--- src/rtl/spi_frame_tx_if.sv ---
// Bus bundle between spi_frame_tx, its upstream 4:1 mux and the SPI link.
// The master modport is the transmitter's view; slave is the environment's view.
interface spi_frame_tx_if #(
    parameter int BUS_WIDTH = 8
);
    logic                 start;
    logic [1:0]           mux_ctl;
    logic [BUS_WIDTH-1:0] mux_data;
    logic                 spi_sclk;
    logic                 spi_mosi;
    logic                 spi_cs_n;
    logic                 busy;
    logic                 done;

    modport master (
        input  start,
        input  mux_data,
        output mux_ctl,
        output spi_sclk,
        output spi_mosi,
        output spi_cs_n,
        output busy,
        output done
    );

    modport slave (
        output start,
        output mux_data,
        input  mux_ctl,
        input  spi_sclk,
        input  spi_mosi,
        input  spi_cs_n,
        input  busy,
        input  done
    );
endinterface

--- src/rtl/spi_frame_tx.sv ---
// Frame sequencer + SPI mode-0 serialiser: walks mux_ctl over FRAME_WORDS words under one cs_n.
// Define SPI_LSB_FIRST_EN to shift each word LSB first; default build is MSB first.
module spi_frame_tx #(
    parameter int BUS_WIDTH   = 8,
    parameter int CLK_DIV     = 4,
    parameter int FRAME_WORDS = 4
) (
    input logic            clk,
    input logic            rst,
    spi_frame_tx_if.master bus
);
    localparam int BIT_W = (BUS_WIDTH > 1) ? $clog2(BUS_WIDTH) : 1;
    localparam int DIV_W = (CLK_DIV > 1) ? $clog2(CLK_DIV) : 1;
    localparam logic [BIT_W-1:0] BIT_LAST  = BIT_W'(BUS_WIDTH - 1);
    localparam logic [DIV_W-1:0] DIV_MAX   = DIV_W'(CLK_DIV - 1);
    localparam logic [1:0]       WORD_LAST = 2'(FRAME_WORDS - 1);
`ifdef SPI_LSB_FIRST_EN
    localparam int OUT_BIT = 0;
`else
    localparam int OUT_BIT = BUS_WIDTH - 1;
`endif

    typedef enum logic [1:0] {IDLE, LOAD, SHIFT, TAIL} state_t;

    state_t               state_q, state_d;
    logic [1:0]           mux_ctl_q, mux_ctl_d;
    logic [1:0]           word_q, word_d;
    logic [BUS_WIDTH-1:0] shift_q, shift_d;
    logic [BUS_WIDTH-1:0] shifted;
    logic [BIT_W-1:0]     bit_q, bit_d;
    logic [DIV_W-1:0]     div_q, div_d;
    logic                 sclk_q, sclk_d;
    logic                 mosi_q, mosi_d;
    logic                 cs_n_q, cs_n_d;
    logic                 busy_q, busy_d;
    logic                 done_q, done_d;

    always_ff @(posedge clk or posedge rst) begin
        if (rst) begin
            state_q   <= IDLE;
            mux_ctl_q <= '0;
            word_q    <= '0;
            shift_q   <= '0;
            bit_q     <= '0;
            div_q     <= '0;
            sclk_q    <= 1'b0;
            mosi_q    <= 1'b0;
            cs_n_q    <= 1'b1;
            busy_q    <= 1'b0;
            done_q    <= 1'b0;
        end else begin
            state_q   <= state_d;
            mux_ctl_q <= mux_ctl_d;
            word_q    <= word_d;
            shift_q   <= shift_d;
            bit_q     <= bit_d;
            div_q     <= div_d;
            sclk_q    <= sclk_d;
            mosi_q    <= mosi_d;
            cs_n_q    <= cs_n_d;
            busy_q    <= busy_d;
            done_q    <= done_d;
        end
    end

    always_comb begin
        state_d   = state_q;
        mux_ctl_d = mux_ctl_q;
        word_d    = word_q;
        shift_d   = shift_q;
        bit_d     = bit_q;
        div_d     = div_q;
        sclk_d    = sclk_q;
        mosi_d    = mosi_q;
        cs_n_d    = cs_n_q;
        busy_d    = busy_q;
        done_d    = 1'b0;
`ifdef SPI_LSB_FIRST_EN
        shifted   = shift_q >> 1;
`else
        shifted   = shift_q << 1;
`endif

        case (state_q)
            IDLE: begin
                if (bus.start) begin
                    mux_ctl_d = '0;
                    word_d    = '0;
                    busy_d    = 1'b1;
                    state_d   = LOAD;
                end
            end
            LOAD: begin
                shift_d = bus.mux_data;
                mosi_d  = bus.mux_data[OUT_BIT];
                cs_n_d  = 1'b0;
                sclk_d  = 1'b0;
                bit_d   = '0;
                div_d   = '0;
                state_d = SHIFT;
            end
            SHIFT: begin
                if (div_q == DIV_MAX) begin
                    div_d  = '0;
                    sclk_d = ~sclk_q;
                    // Only the falling edge advances the bit/word position.
                    if (sclk_q) begin
                        if (bit_q != BIT_LAST) begin
                            shift_d = shifted;
                            mosi_d  = shifted[OUT_BIT];
                            bit_d   = bit_q + 1'b1;
                        end else if (word_q != WORD_LAST) begin
                            mux_ctl_d = mux_ctl_q + 2'd1;
                            word_d    = word_q + 2'd1;
                            state_d   = LOAD;
                        end else begin
                            state_d = TAIL;
                        end
                    end
                end else begin
                    div_d = div_q + 1'b1;
                end
            end
            TAIL: begin
                if (div_q == DIV_MAX) begin
                    div_d     = '0;
                    cs_n_d    = 1'b1;
                    mosi_d    = 1'b0;
                    busy_d    = 1'b0;
                    done_d    = 1'b1;
                    mux_ctl_d = '0;
                    word_d    = '0;
                    state_d   = IDLE;
                end else begin
                    div_d = div_q + 1'b1;
                end
            end
            default: state_d = IDLE;
        endcase
    end

    assign bus.mux_ctl  = mux_ctl_q;
    assign bus.spi_sclk = sclk_q;
    assign bus.spi_mosi = mosi_q;
    assign bus.spi_cs_n = cs_n_q;
    assign bus.busy     = busy_q;
    assign bus.done     = done_q;
endmodule

--- src/flat_wrapper.sv ---
// flat-port wrapper written by rule: the top's interface ports become plain ports
module spi_frame_tx_flat 
#(
    parameter int BUS_WIDTH   = 8,
    parameter int CLK_DIV     = 4,
    parameter int FRAME_WORDS = 4
)
  (clk, rst, bus_start, bus_mux_data, bus_mux_ctl, bus_spi_sclk, bus_spi_mosi, bus_spi_cs_n, bus_busy, bus_done);
  spi_frame_tx_if #(.BUS_WIDTH(BUS_WIDTH)) bus_i ();
  input logic clk;
  input logic rst;
  input wire logic [$bits(bus_i.start)-1:0] bus_start;
  input wire logic [$bits(bus_i.mux_data)-1:0] bus_mux_data;
  output wire logic [$bits(bus_i.mux_ctl)-1:0] bus_mux_ctl;
  output wire logic [$bits(bus_i.spi_sclk)-1:0] bus_spi_sclk;
  output wire logic [$bits(bus_i.spi_mosi)-1:0] bus_spi_mosi;
  output wire logic [$bits(bus_i.spi_cs_n)-1:0] bus_spi_cs_n;
  output wire logic [$bits(bus_i.busy)-1:0] bus_busy;
  output wire logic [$bits(bus_i.done)-1:0] bus_done;
  assign bus_i.start = bus_start;
  assign bus_i.mux_data = bus_mux_data;
  assign bus_mux_ctl = bus_i.mux_ctl;
  assign bus_spi_sclk = bus_i.spi_sclk;
  assign bus_spi_mosi = bus_i.spi_mosi;
  assign bus_spi_cs_n = bus_i.spi_cs_n;
  assign bus_busy = bus_i.busy;
  assign bus_done = bus_i.done;
  spi_frame_tx #(.BUS_WIDTH(BUS_WIDTH), .CLK_DIV(CLK_DIV), .FRAME_WORDS(FRAME_WORDS)) u_core (.clk(clk), .rst(rst), .bus(bus_i));
endmodule
--- config.mk ---
export PLATFORM = asap7
export DESIGN_NAME = spi_frame_tx_flat
export DESIGN_NICKNAME = d
export VERILOG_FILES = /design/src/rtl/spi_frame_tx_if.sv /design/src/rtl/spi_frame_tx.sv /design/src/flat_wrapper.sv
export SDC_FILE = /design/constraint.sdc
export NUM_CORES = 1
export LEC_CHECK = 0
export ABC_AREA = 1
export ABC_CLOCK_PERIOD_IN_PS = 600
export BUFFER_PORTS_ARGS = -buffer_cell BUFx3_ASAP7_75t_R
export CORE_MARGIN = 1
export CORE_UTILIZATION = 40
export CORNER = BC
export DETAILED_ROUTE_END_ITERATION = 8
export HOLD_SLACK_MARGIN = 8.0
export MAX_ROUTING_LAYER = M5
export SLEW_MARGIN = 20
export SYNTH_ARGS = -nofsm -noshare
export SYNTH_HDL_FRONTEND = slang
export SYNTH_SLANG_ARGS = --single-unit
--- constraint.sdc ---
# times in ps, capacitances in fF
create_clock -name clk -period 600 [get_ports clk]
set_clock_uncertainty 20 [all_clocks]
set_input_delay 30 -clock clk [delete_from_list [all_inputs] [get_ports clk]]
set_output_delay 30 -clock clk [all_outputs]
set_load 10 [all_outputs]
# [After elaboration in Yosys (flattened, before gate mapping)]
# Cells that the tools add are included.
[op_classes] n_addsub=4 eq_ne=13 muxes=41 bitwise=1 reduce_logical=15
[ops] operator="2-bit two-way mux" count=16
[ops] operator="7-bit two-way mux" count=3
[ops] operator="7-bit case mux with 2 select lines" count=1
[ops] operator="2-bit case mux with 3 select lines" count=2
[ops] operator="2-bit by 1-bit inequality test with 1-bit output (second input constant)" count=5
[ops] operator="5-bit AND reduction" count=2
[ops] operator="1-bit two-way mux" count=9
[ops] operator="3-bit two-way mux" count=3
[ops] operator="2-bit case mux with 4 select lines" count=1
[ops] operator="2-bit nonzero test" count=4
[ops] operator="7-bit AND reduction" count=1
[ops] operator="2-bit by 1-bit adder with 2-bit output (second input constant)" count=3
[ops] operator="2-bit equality test (second input constant)" count=3
[ops] operator="2-bit inequality test (second input constant)" count=3
[ops] operator="1-bit case mux with 2 select lines" count=3
[ops] operator="3-bit case mux with 2 select lines" count=1
[ops] operator="3-bit nonzero test" count=2
[ops] operator="2-bit case mux with 2 select lines" count=1
[ops] operator="2-bit AND reduction" count=2
[ops] operator="4-bit AND reduction" count=1
[ops] operator="3-bit by 1-bit adder with 3-bit output (second input constant)" count=1
[ops] operator="3-bit inequality test (second input constant)" count=1
[ops] operator="1-bit case mux with 3 select lines" count=1
[ops] operator="3-bit AND reduction" count=1
[ops] operator="4 further kinds" count=4
[totals] register_bits=23

# [Logic depth before layout (Yosys ltp)]
# Gate-level depths: netlist of run 1.
[depth] word_depth=6 mapped_depth=8 mapped_depth_nobuf=7

# [Worst setup path after synthesis of run 1]
# Ideal clock, no wire load.
[synth_path] kind="reg2reg" startpoint="register u_core.sclk_q, in the netlist u_core.bus.spi_sclk" endpoint="register u_core.state_q[0]" arrival_time_ps=167.7 setup_slack_ps=397.6 path_stages_with_launch=5 path_buffers=0 period_less_slack_ps=202.4 cell_sequence="DFFASRHQNx1 INVx1 AOI21x1 NOR2x1 XOR2x2"
[synth_via] elab_chain_len=2
[synth_lines] element="start, declared" line_no="spi_frame_tx.sv:32" rtl="logic sclk_q, sclk_d;"
[synth_lines] element="start signal, assigned" line_no="spi_frame_tx.sv:58" rtl="sclk_q <= sclk_d;"
[synth_lines] element="2-bit by 1-bit inequality test with 1-bit output (no source line)"
[synth_lines] element="5-bit AND reduction (no source line)"
[synth_lines] element="end signal, assigned" line_no="spi_frame_tx.sv:52" rtl="state_q <= state_d;"
[synth_lines] element="end, declared" line_no="spi_frame_tx.sv:25" rtl="state_t state_q, state_d;"
# Every way passes these cells.
# A chain may end at the register's enable or synchronous reset.

# [Final worst setup path of run 1]
[layout_path] startpoint="register u_core.state_q[1]" endpoint="register u_core.shift_q[6]"
[layout_via] elab_chain_len=3
[layout_lines] element="2-bit equality test / 2-bit by 1-bit equality test with 1-bit output (equally long branches)" line_no="spi_frame_tx.sv:84" rtl="case (state_q)"
[layout_lines] element="2-bit by 1-bit inequality test with 1-bit output (no source line) / 2-bit nonzero test (equally long branches)"
[layout_lines] element="4-bit AND reduction (no source line)"
[layout_lines] element="end signal, assigned" line_no="spi_frame_tx.sv:55" rtl="shift_q <= shift_d;"
[layout_lines] element="end, declared" line_no="spi_frame_tx.sv:28" rtl="logic [BUS_WIDTH-1:0] shift_q, shift_d;"
# Several ways; a longest one is shown, not always the timed one.

==> out/qor.csv, run 1 <==
stage;metric;value;unit
timing;maxSlewHeadroom;48.7;%
clocking;clk_latency;36;ps
worst_setup_path;rrSetupSlack;308;ps
timing;tightestPinTransition;164;ps
layout;multi_input_area;10.6;um2
power;p_leak;14.4;nW
worst_setup_path;reg2reg_to;u_core.shift_q[6];
flow_run;cap_violations;0;
clocking;root_buffer;BUFx2;
worst_setup_path;critPathSlowestCell;AO21x1;
worst_setup_path;crit_end;u_core.shift_q[6];
layout;stdcell_count;248;
grt;grt_busiest_layer;M2;
floorplanning;core;50.8;um2
floorplanning;ios;18;
drt;totalWireLength;328;um
clocking;clock_path_buffers;2;
worst_setup_path;max_stage_delay;64;ps
run_status;status;finished, final reports clean;
layout;drive_gt1_share;25.0;%
timing;finalMaxSlewViolations;0;
placed_design;io_buffers;17;
drt;drc;0;
layout;regArea;8.72;um2
worst_setup_path;r2r-start;u_core.state_q[1];
worst_setup_path;cp.depth;6;
worst_setup_path;end_kind;flip-flop;
clocking;cts_inserted_buffers;3;
power;vdd_drop_max;0.875;mV
placed_design;gp_congestion;0.542;
floorplanning;die-area;86.0;um2
power;power_density;3060;nW/um2
grt;grt_use_m2;11.8;%
worst_setup_path;crit_top_cell;NAND2x1;
placed_design;dp_hpwl;253;um
grt;grt_max_degree;24;
floorplanning;die_width;9.27;um
worst_setup_path;path_delay_family;simple AND/OR/NAND/NOR gates;
worst_setup_path;path_class;flip-flop to flip-flop;
worst_setup_path;path_buf_inv;1;
grt;overflow;0;
timing;final-hold-violation-count;0;
timing;rsz0062_at_grt;no;
timing;setup-violations-final;0;
clocking;cts_max_level;1;
logic_synthesis;ys_ff_latch;23;
logic_synthesis;synth_cell_type_count;27;
drt;routed_via_density;5.41;
floorplanning;initial_core_util;41.7;%
grt;use_m4;1.42;%
worst_setup_path;required;603;ps
layout;final_nets;208;
worst_setup_path;crit_chain;INVx3 > NAND2x1 > AO21x1 > NAND2x1 > NAND2x1 > NAND2x2;
drt;wl_per_cell;1.32;um
clocking;cts_sinks;23;
worst_setup_path;cp_data_arrival_time;295;ps
clocking;clk_pin_slew;31;ps
logic_synthesis;synth_ff_type;DFFASRHQNx1;
timing;fin_tns_setup;0;ps
grt;m3_usage;9.63;%
timing;period_share;48.6;%
layout;area_growth_syn_to_layout;22.2;%
logic_synthesis;yosys_warnings;1;
placed_design;dp_slack;313;ps
drt;drtIter0Drc;7;
worst_setup_path;crit_path_start_kind;flip-flop;
logic_synthesis;avgSynthCellArea;0.146;um2
logic_synthesis;async_flop_share;100;%
clocking;cts_resized;0;
placed_design;placed_cells;230;
logic_synthesis;ys_seq_area_share;41.2;%
layout;fillers;275;
layout;insertedDiodeCount;0;
power;p_total;0.0792;mW
logic_synthesis;synth_cells;145;
grt;grt_pass1_wl;562;um
drt;drtPass1Iterations;2;
worst_setup_path;cp_max_fo;21;
grt;grtUsageTotal;6.54;%
clocking;post-cts-setup-buffer-count;0;
clocking;cts_tree;built;
drt;vias;1342;
worst_setup_path;rr_worst_depth;6;
floorplanning;num_rows;26;
worst_hold_path;holdCritPathClass;input pin to flip-flop;
timing;period_minus_slack;292;ps
worst_setup_path;crit_path_start;u_core.state_q[1];
logic_synthesis;syn_area;21.2;um2
timing;setup_ws;308;ps
drt;ant_nets;0;
grt;grt_pass1_vias;1295;
timing;timing.fmax;3430;MHz
floorplanning;die_h;9.27;um
layout;mostFrequentLayoutCells;OAI21x1 (23), DFFASRHQNx1 (23), TIEHIx1 (23);
-- cell families after synthesis --
group | Yosys count | share of synthesized area [%]
buffers and inverters | 27 | 8.68
AND/OR/NAND/NOR | 53 | 27.5
XOR/XNOR | 3 | 2.27
flip-flops | 23 | 41.2
AO/OA/AOI/OAI | 38 | 20.2
other | 1 | 0.207
-- area by class of cell --
class                      instances  area share, %
inverter                          21           4.23
tie                               23           3.89
multi-input combinational         94           40.9
timing repair buffer              31           9.70
sequential                        23           33.7
tap                               52           5.86
clock buffer                       4           1.75
-- worst min-delay path by stage --
stage                     cells after the start              start  slack (ps)                 to
after global placement                        1  u_core.shift_q[5]          19  u_core.shift_q[5]
after detailed placement                      1  u_core.shift_q[5]          20  u_core.shift_q[5]
after global routing                          4          bus_start           9    u_core.bus.busy
after floorplan                               2          bus_start          12  u_core.state_q[1]
final                                         4          bus_start          10    u_core.bus.busy
after CTS                                     4          bus_start           9    u_core.bus.busy
-- sequential cells by signal, indices dropped and copies added (netlist names), 2 cells and up --
name and count:
u_core.state_q 2, u_core.div_q 2, u_core.shift_q 7, u_core.word_q 2, u_core.bit_q 3, u_core.bus.mux_ctl 2
-- synth_stat cells (2+ instances only) --
master | instances | area, um2
AOI21x1 | 2 | 0.233
NOR2x1 | 13 | 1.14
NAND2x2 | 2 | 0.292
BUFx6f | 4 | 0.583
AO22x1 | 2 | 0.262
OAI21x1 | 23 | 2.68
AND3x1 | 2 | 0.175
AO21x1 | 8 | 0.700
NOR2x2 | 2 | 0.292
INVx1 | 17 | 0.744
NAND2x1 | 19 | 1.66
INVx3 | 2 | 0.146
XNOR2x2 | 2 | 0.321
NAND3x1 | 12 | 1.92
DFFASRHQNx1 | 23 | 8.72
-- power by group --
part           switching [mW]  internal (mW)  leakage [nW]
sequential                  0         0.0359          2.49
clock                  0.0185         0.0182         0.359
combinational         0.00361        0.00307          11.5
-- layer usage --
| layer | part of all wire (%) | routed length [um] |
|---|---|---|
| M7 | 0 | 0 |
| M6 | 0 | 0 |
| M5 | 2.7 | 9 |
| M4 | 5.2 | 17 |
| M3 | 48 | 159 |
| M2 | 43 | 141 |
-- per-stage QoR --
step | area [um2] | hold WS (ps) | util (%)
final | 25.9 | 9.80 | 50.9
after global routing | 25.9 | 8.71 | 50.9
after CTS | 25.9 | 9.19 | 50.9
after detailed placement | 24.4 | 19.9 | 48.0
after global placement | 24.4 | 19.4 | 48.0
after floorplan | 22.1 | 11.8 | -
-- what timing repair did --
| item | CTS | global route |
|---|---|---|
| hold buffers | 14 | 0 |
| hold endpoints to repair | 32 | 0 |
| setup endpoints to repair | 0 | 0 |
-- worst register-to-register path, stage by stage (launching register included) --
cell and delay (ps):
DFFASRHQNx1 63, INVx3 17, NAND2x1 56, AO21x1 68, NAND2x1 29, NAND2x1 15
NAND2x2 11
Note: power is estimated with default switching activity, not from simulation.
==> run 2: changes to the inputs <==
--- a/config.mk
+++ b/config.mk
@@ -6,7 +6,7 @@
 export NUM_CORES = 1
 export LEC_CHECK = 0
 export ABC_AREA = 1
-export ABC_CLOCK_PERIOD_IN_PS = 600
+export ABC_CLOCK_PERIOD_IN_PS = 236
 export BUFFER_PORTS_ARGS = -buffer_cell BUFx3_ASAP7_75t_R
 export CORE_MARGIN = 1
 export CORE_UTILIZATION = 40
==> constraint.sdc (replaced) <==
# times in ps, capacitances in fF
create_clock -name clk -period 236 [get_ports clk]
set_clock_uncertainty 20 [all_clocks]
set_input_delay 11.8 -clock clk [delete_from_list [all_inputs] [get_ports clk]]
set_output_delay 11.8 -clock clk [all_outputs]
set_load 10 [all_outputs]
==> run 2 against run 1 <==
  * Setup slack worse by 290 ps
  * Largest cell class unchanged
  * First-iteration DRC count grew to 2.7 times the previous value
  * Critical path depth rose by 1
  * Final cell count rose by 10%
  * Sequential power increased to 2.5 times the previous value
  * Hold slack got worse by 1.3 ps
  * Largest power group unchanged
  * Wire length rose by 7.0%
  * Maximum frequency increased by 32%
  * Utilization rose by 3.7 points
  * Highest routed layer unchanged
  * Combinational power grew to 3.4 times the previous value
  * Total power rose to 2.6 times the previous value
==> out/qor.csv, run 2 (synthesis gave the netlist of run 1 again) <==
stage;metric;value;unit
power;vdd_drop_max;2.21;mV
timing;maxSlewHeadroom;82.7;%
clocking;clk_pin_slew;30;ps
drt;vias;1449;
timing;timing.fmax;4520;MHz
layout;insertedDiodeCount;0;
drt;totalWireLength;351;um
timing;tightestPinTransition;55.4;ps
clocking;post-cts-setup-buffer-count;0;
clocking;cts_inserted_buffers;3;
power;power_switching_share;27.6;%
placed_design;io_buffers;17;
clocking;clk_latency;37;ps
drt;ant_nets;0;
layout;top_register;u_core.shift_q;
worst_setup_path;crit_chain;INVx3 > NOR2x1 > AO21x1 > INVx8 > NOR2x2 > OAI21x1 > BUFx2;
drt;drtIter0Drc;19;
power;p_leak;16.0;nW
drt;routed_via_density;5.31;
floorplanning;die_width;9.27;um
layout;area_growth_syn_to_layout;31.1;%
grt;grt_pass1_wl;624;um
grt;grt_pass1_vias;1422;
floorplanning;initial_core_util;41.7;%
timing;hold_slack;8.54;ps
worst_setup_path;cp_data_arrival_time;229;ps
timing;rsz0062_at_grt;no;
power;power_density;7440;nW/um2
power;clockPowerShare;45.0;%
timing;period_minus_slack;221;ps
power;p_switching;0.0570;mW
power;pwr-share-comb;10.9;%
floorplanning;ios;18;
layout;reg_top3;u_core.shift_q x7, u_core.bit_q x3;
flow_run;cap_violations;0;
timing;finalMaxSlewViolations;0;
floorplanning;core;50.8;um2
grt;grt_max_degree;16;
timing;fin_tns_setup;0;ps
floorplanning;num_rows;26;
worst_setup_path;cp_max_fo;9;
placed_design;gp_congestion;0.520;
worst_setup_path;max_stage_delay;63;ps
grt;grtUsageTotal;7.14;%
layout;final_nets;233;
power;cellInternalPower;0.149;mW
drt;wl_per_cell;1.29;um
layout;largest_reg_flops;7;
worst_setup_path;path_class;flip-flop to flip-flop;
clocking;root_buffer;BUFx2;
drt;drc;0;
clocking;clock_path_buffers;2;
worst_hold_path;holdCritPathClass;input pin to flip-flop;
worst_setup_path;required;244;ps
power;seqPwrFrac;44.2;%
worst_setup_path;critPathSlowestCell;DFFASRHQNx1;
clocking;cts_tree;built;
layout;mostFrequentLayoutCells;BUFx2 (37), OAI21x1 (23), DFFASRHQNx1 (23), TIEHIx1 (23), BUFx3 (22);
timing;final-hold-violation-count;0;
clocking;cts_sinks;23;
drt;drtPass1Iterations;3;
run_status;status;finished, final reports clean;
timing;period_share;93.8;%
floorplanning;die-area;86.0;um2
timing;setup-violations-final;0;
layout;final_common_cell;BUFx2;
floorplanning;die_h;9.27;um
placed_design;dp_hpwl;268;um
worst_setup_path;end_kind;flip-flop;
grt;overflow;0;
layout;drive_gt1_share;33.5;%
worst_setup_path;crit_path_start_kind;flip-flop;
clocking;cts_max_level;1;
## run 2: metrics by stage
| step | instances | instance area, um2 | total power [mW] | utilization [%] | setup slack [ps] |
|---|---|---|---|---|---|
| 2_1_floorplan | 167 | 22.1 | 0.100 | - | 33.6 |
| 3_3_place_gp | 235 | 24.8 | 0.107 | 48.9 | 30.9 |
| 3_5_place_dp | 235 | 24.8 | 0.107 | 48.9 | 28.0 |
| 4_1_cts | 272 | 27.7 | 0.208 | 54.5 | 14.9 |
| 5_1_grt | 273 | 27.8 | 0.213 | 54.6 | 8.91 |
| 6_report | 273 | 27.8 | 0.206 | 54.6 | 14.7 |
## run 2: area by class of cell
type | instances | area [um2]
Tie cell | 23 | 1.01
Tap cell | 52 | 1.52
Fill cell | 286 | 23.0
Inverter | 21 | 1.09
Multi-Input combinational cell | 94 | 10.6
Timing Repair Buffer | 56 | 4.40
Clock buffer | 4 | 0.452
Sequential cell | 23 | 8.72
## run 2: timing repair
action                    4_1_cts  5_1_grt
hold endpoints to repair       38        1
hold buffers                   33        1
gates resized for setup         0        0
## run 2: layer usage
layer	routed length (um)	share of wire (%)	track usage, %	up-vias
M1	-	-	-	592
M2	144	41	13.0	794
M3	178	51	10.8	51
M4	20	5.7	1.27	12
M5	7	2.0	1.58	0
M6	0	0	-	0
M7	0	0	-	-
## run 2: worst paths after layout
check,from,end,slack [ps],cells after the start
worst max-delay path,u_core.state_q[1],u_core.shift_q[0],15,7
worst min-delay path,bus_mux_data[4],u_core.shift_q[4],9,7
worst max register to register,u_core.state_q[1],u_core.shift_q[0],15,7
worst min register to register,u_core.shift_q[5],u_core.shift_q[5],21,1
max in group asynchronous,rst,u_core.bus.spi_cs_n,154,7
min in group asynchronous,rst,u_core.state_q[0],15,7
## run 2: critical path: cells and delay by family (launching register included)
family / cells / cell delay, ps
flip-flops: 1 / 63
AO/OA/AOI/OAI: 2 / 48
buffers and inverters: 3 / 42
AND/OR/NAND/NOR: 2 / 37
## run 2: power groups by stage
stage / clock network, mW / logic, mW / registers (mW)
after floorplan: 0 / 0.00598 / 0.0942
after CTS: 0.0944 / 0.0221 / 0.0912
after global placement: 0 / 0.0127 / 0.0942
final: 0.0928 / 0.0225 / 0.0911
after detailed placement: 0 / 0.0128 / 0.0942
after global routing: 0.0979 / 0.0237 / 0.0912
==> run 3: changes to the inputs <==
--- a/config.mk
+++ b/config.mk
@@ -14,6 +14,7 @@
 export DETAILED_ROUTE_END_ITERATION = 8
 export HOLD_SLACK_MARGIN = 8.0
 export MAX_ROUTING_LAYER = M5
+export PLACE_DENSITY_LB_ADDON = 0.3
 export SLEW_MARGIN = 20
 export SYNTH_ARGS = -nofsm -noshare
 export SYNTH_HDL_FRONTEND = slang
==> run 3 against run 2 <==
  * Flip-flop and latch count unchanged
  * Hold slack improved by 0.43 ps
  * Sequential power about the same
  * Critical path type unchanged
  * Final area fell by 0.21%
  * Setup slack got worse by 2.0 ps
  * Maximum frequency shrank 0.88%
  * Clock power fell by 28%
  * Count of clock-buffer cells in the layout unchanged
  * Critical path depth is the same
  * Sequential share of layout area up 0.066 points
==> out/qor.csv, run 3 (synthesis gave the netlist of run 1 again) <==
stage;metric;value;unit
run_status;status;finished, final reports clean;
layout;area_growth_syn_to_layout;30.9;%
layout;top_register;u_core.shift_q;
drt;wl_per_cell;1.30;um
clocking;cts_sinks;23;
worst_setup_path;cp_max_fo;9;
drt;vias;1484;
grt;grt_max_degree;16;
worst_setup_path;end_kind;flip-flop;
timing;timing.fmax;4480;MHz
worst_setup_path;crit_path_start_kind;flip-flop;
drt;totalWireLength;357;um
timing;period_share;94.6;%
layout;drive_gt1_share;33.8;%
placed_design;dp_slack;29.1;ps
grt;grt_pass1_vias;1471;
placed_design;io_buffers;17;
timing;rsz0062_at_grt;no;
layout;mostFrequentLayoutCells;BUFx2 (37), BUFx3 (24), OAI21x1 (23), DFFASRHQNx1 (23), TIEHIx1 (23);
placed_design;dp_hpwl;263;um
clocking;cts_inserted_buffers;3;
drt;ant_nets;0;
drt;drtIter0Drc;19;
power;p_leak;16.0;nW
timing;finalMaxSlewViolations;0;
timing;period_minus_slack;223;ps
layout;final_nets;234;
layout;largest_reg_flops;7;
clocking;clk_pin_slew;29;ps
power;power_density;6530;nW/um2
floorplanning;initial_core_util;41.7;%
worst_setup_path;cp_data_arrival_time;227;ps
floorplanning;die_width;9.27;um
floorplanning;die-area;86.0;um2
clocking;root_buffer;BUFx2;
floorplanning;die_h;9.27;um
layout;fillers;280;
layout;final_common_cell;BUFx2;
clocking;cts_tree;built;
clocking;cts_max_level;1;
drt;drtPass1Iterations;2;
layout;regArea;8.72;um2
drt;routed_via_density;5.42;
clocking;cts_resized;0;
clocking;clk_latency;35;ps
floorplanning;core;50.8;um2
worst_setup_path;path_class;flip-flop to flip-flop;
layout;insertedDiodeCount;0;
grt;overflow;0;
floorplanning;num_rows;26;
grt;grt_pass1_wl;621;um
floorplanning;ios;18;
power;vdd_drop_max;1.89;mV
grt;grtUsageTotal;7.16;%
clocking;clock_path_buffers;2;
timing;final-hold-violation-count;0;
timing;tightestPinTransition;55.5;ps
timing;setup_ws;12.7;ps
timing;maxSlewHeadroom;82.7;%
timing;setup-violations-final;0;
layout;multi_input_area;10.6;um2
timing;hold_slack;8.97;ps
timing;fin_tns_setup;0;ps
drt;drc;0;
worst_setup_path;required;240;ps
placed_design;gp_congestion;0.510;
flow_run;cap_violations;0;
layout;reg_top3;u_core.shift_q x7, u_core.bit_q x3;
worst_hold_path;holdCritPathClass;input pin to flip-flop;
-- run 3: cell types whose count changed in the layout (fill, tap and decap cells not counted), sizes merged --
| cell | previous run | this run |
|---|---|---|
| BUF | 60 | 61 |
-- run 3: worst paths after layout --
| path | start | endpoint | slack, ps | cells after the start |
|---|---|---|---|---|
| max in group asynchronous | rst | u_core.state_q[1] | 140 | 8 |
| worst max-delay path | u_core.state_q[1] | u_core.shift_q[0] | 13 | 7 |
| worst max register to register | u_core.state_q[1] | u_core.shift_q[0] | 13 | 7 |
| worst min-delay path | bus_mux_data[1] | u_core.shift_q[1] | 9 | 7 |
| worst min register to register | u_core.shift_q[5] | u_core.shift_q[5] | 20 | 1 |
| min in group asynchronous | rst | u_core.bus.spi_cs_n | 15 | 7 |
-- run 3: routing by layer --
| metal | global-route usage (%) | vias to the layer above | wire length, um |
|---|---|---|---|
| M7 | - | - | 0 |
| M6 | - | 0 | 0 |
| M5 | 1.97 | 0 | 10 |
| M4 | 1.04 | 13 | 14 |
| M3 | 11.7 | 50 | 188 |
| M2 | 11.9 | 827 | 144 |
| M1 | - | 594 | - |
-- run 3: repair_timing --
item	CTS	global route
hold endpoints to repair	30	0
setup buffers	0	0
hold buffers	33	0
-- run 3: layout make-up --
cell class / instances / area share [%]
multi-input combinational: 94 / 38.2
sequential: 23 / 31.5
timing repair buffer: 57 / 16.3
tap: 52 / 5.47
inverter: 21 / 3.95
tie: 23 / 3.63
clock buffer: 4 / 1.05
-- run 3: worst max-delay path, cell delays in order, from the launching register on --
cell and delay (ps):
DFFASRHQNx1 63, INVx3 17, NOR2x1 16, AO21x1 34, INVx8 10, NOR2x2 21
OAI21x1 13, BUFx2 15
-- run 3: per-stage QoR --
step	area (um2)	power (mW)	util, %	std cells
after floorplan	22.1	0.100	-	167
after global placement	25.0	0.107	49.2	237
after detailed placement	25.0	0.107	49.2	237
after CTS	27.7	0.183	54.5	274
after global routing	27.7	0.187	54.5	274
final	27.7	0.181	54.5	274
-- run 3: where the power goes --
| part | switching, mW | internal, mW | leakage (nW) |
|---|---|---|---|
| Combinational | 0.0106 | 0.0121 | 13.3 |
| Clock | 0.0444 | 0.0228 | 0.174 |
| Sequential | 0 | 0.0911 | 2.49 |
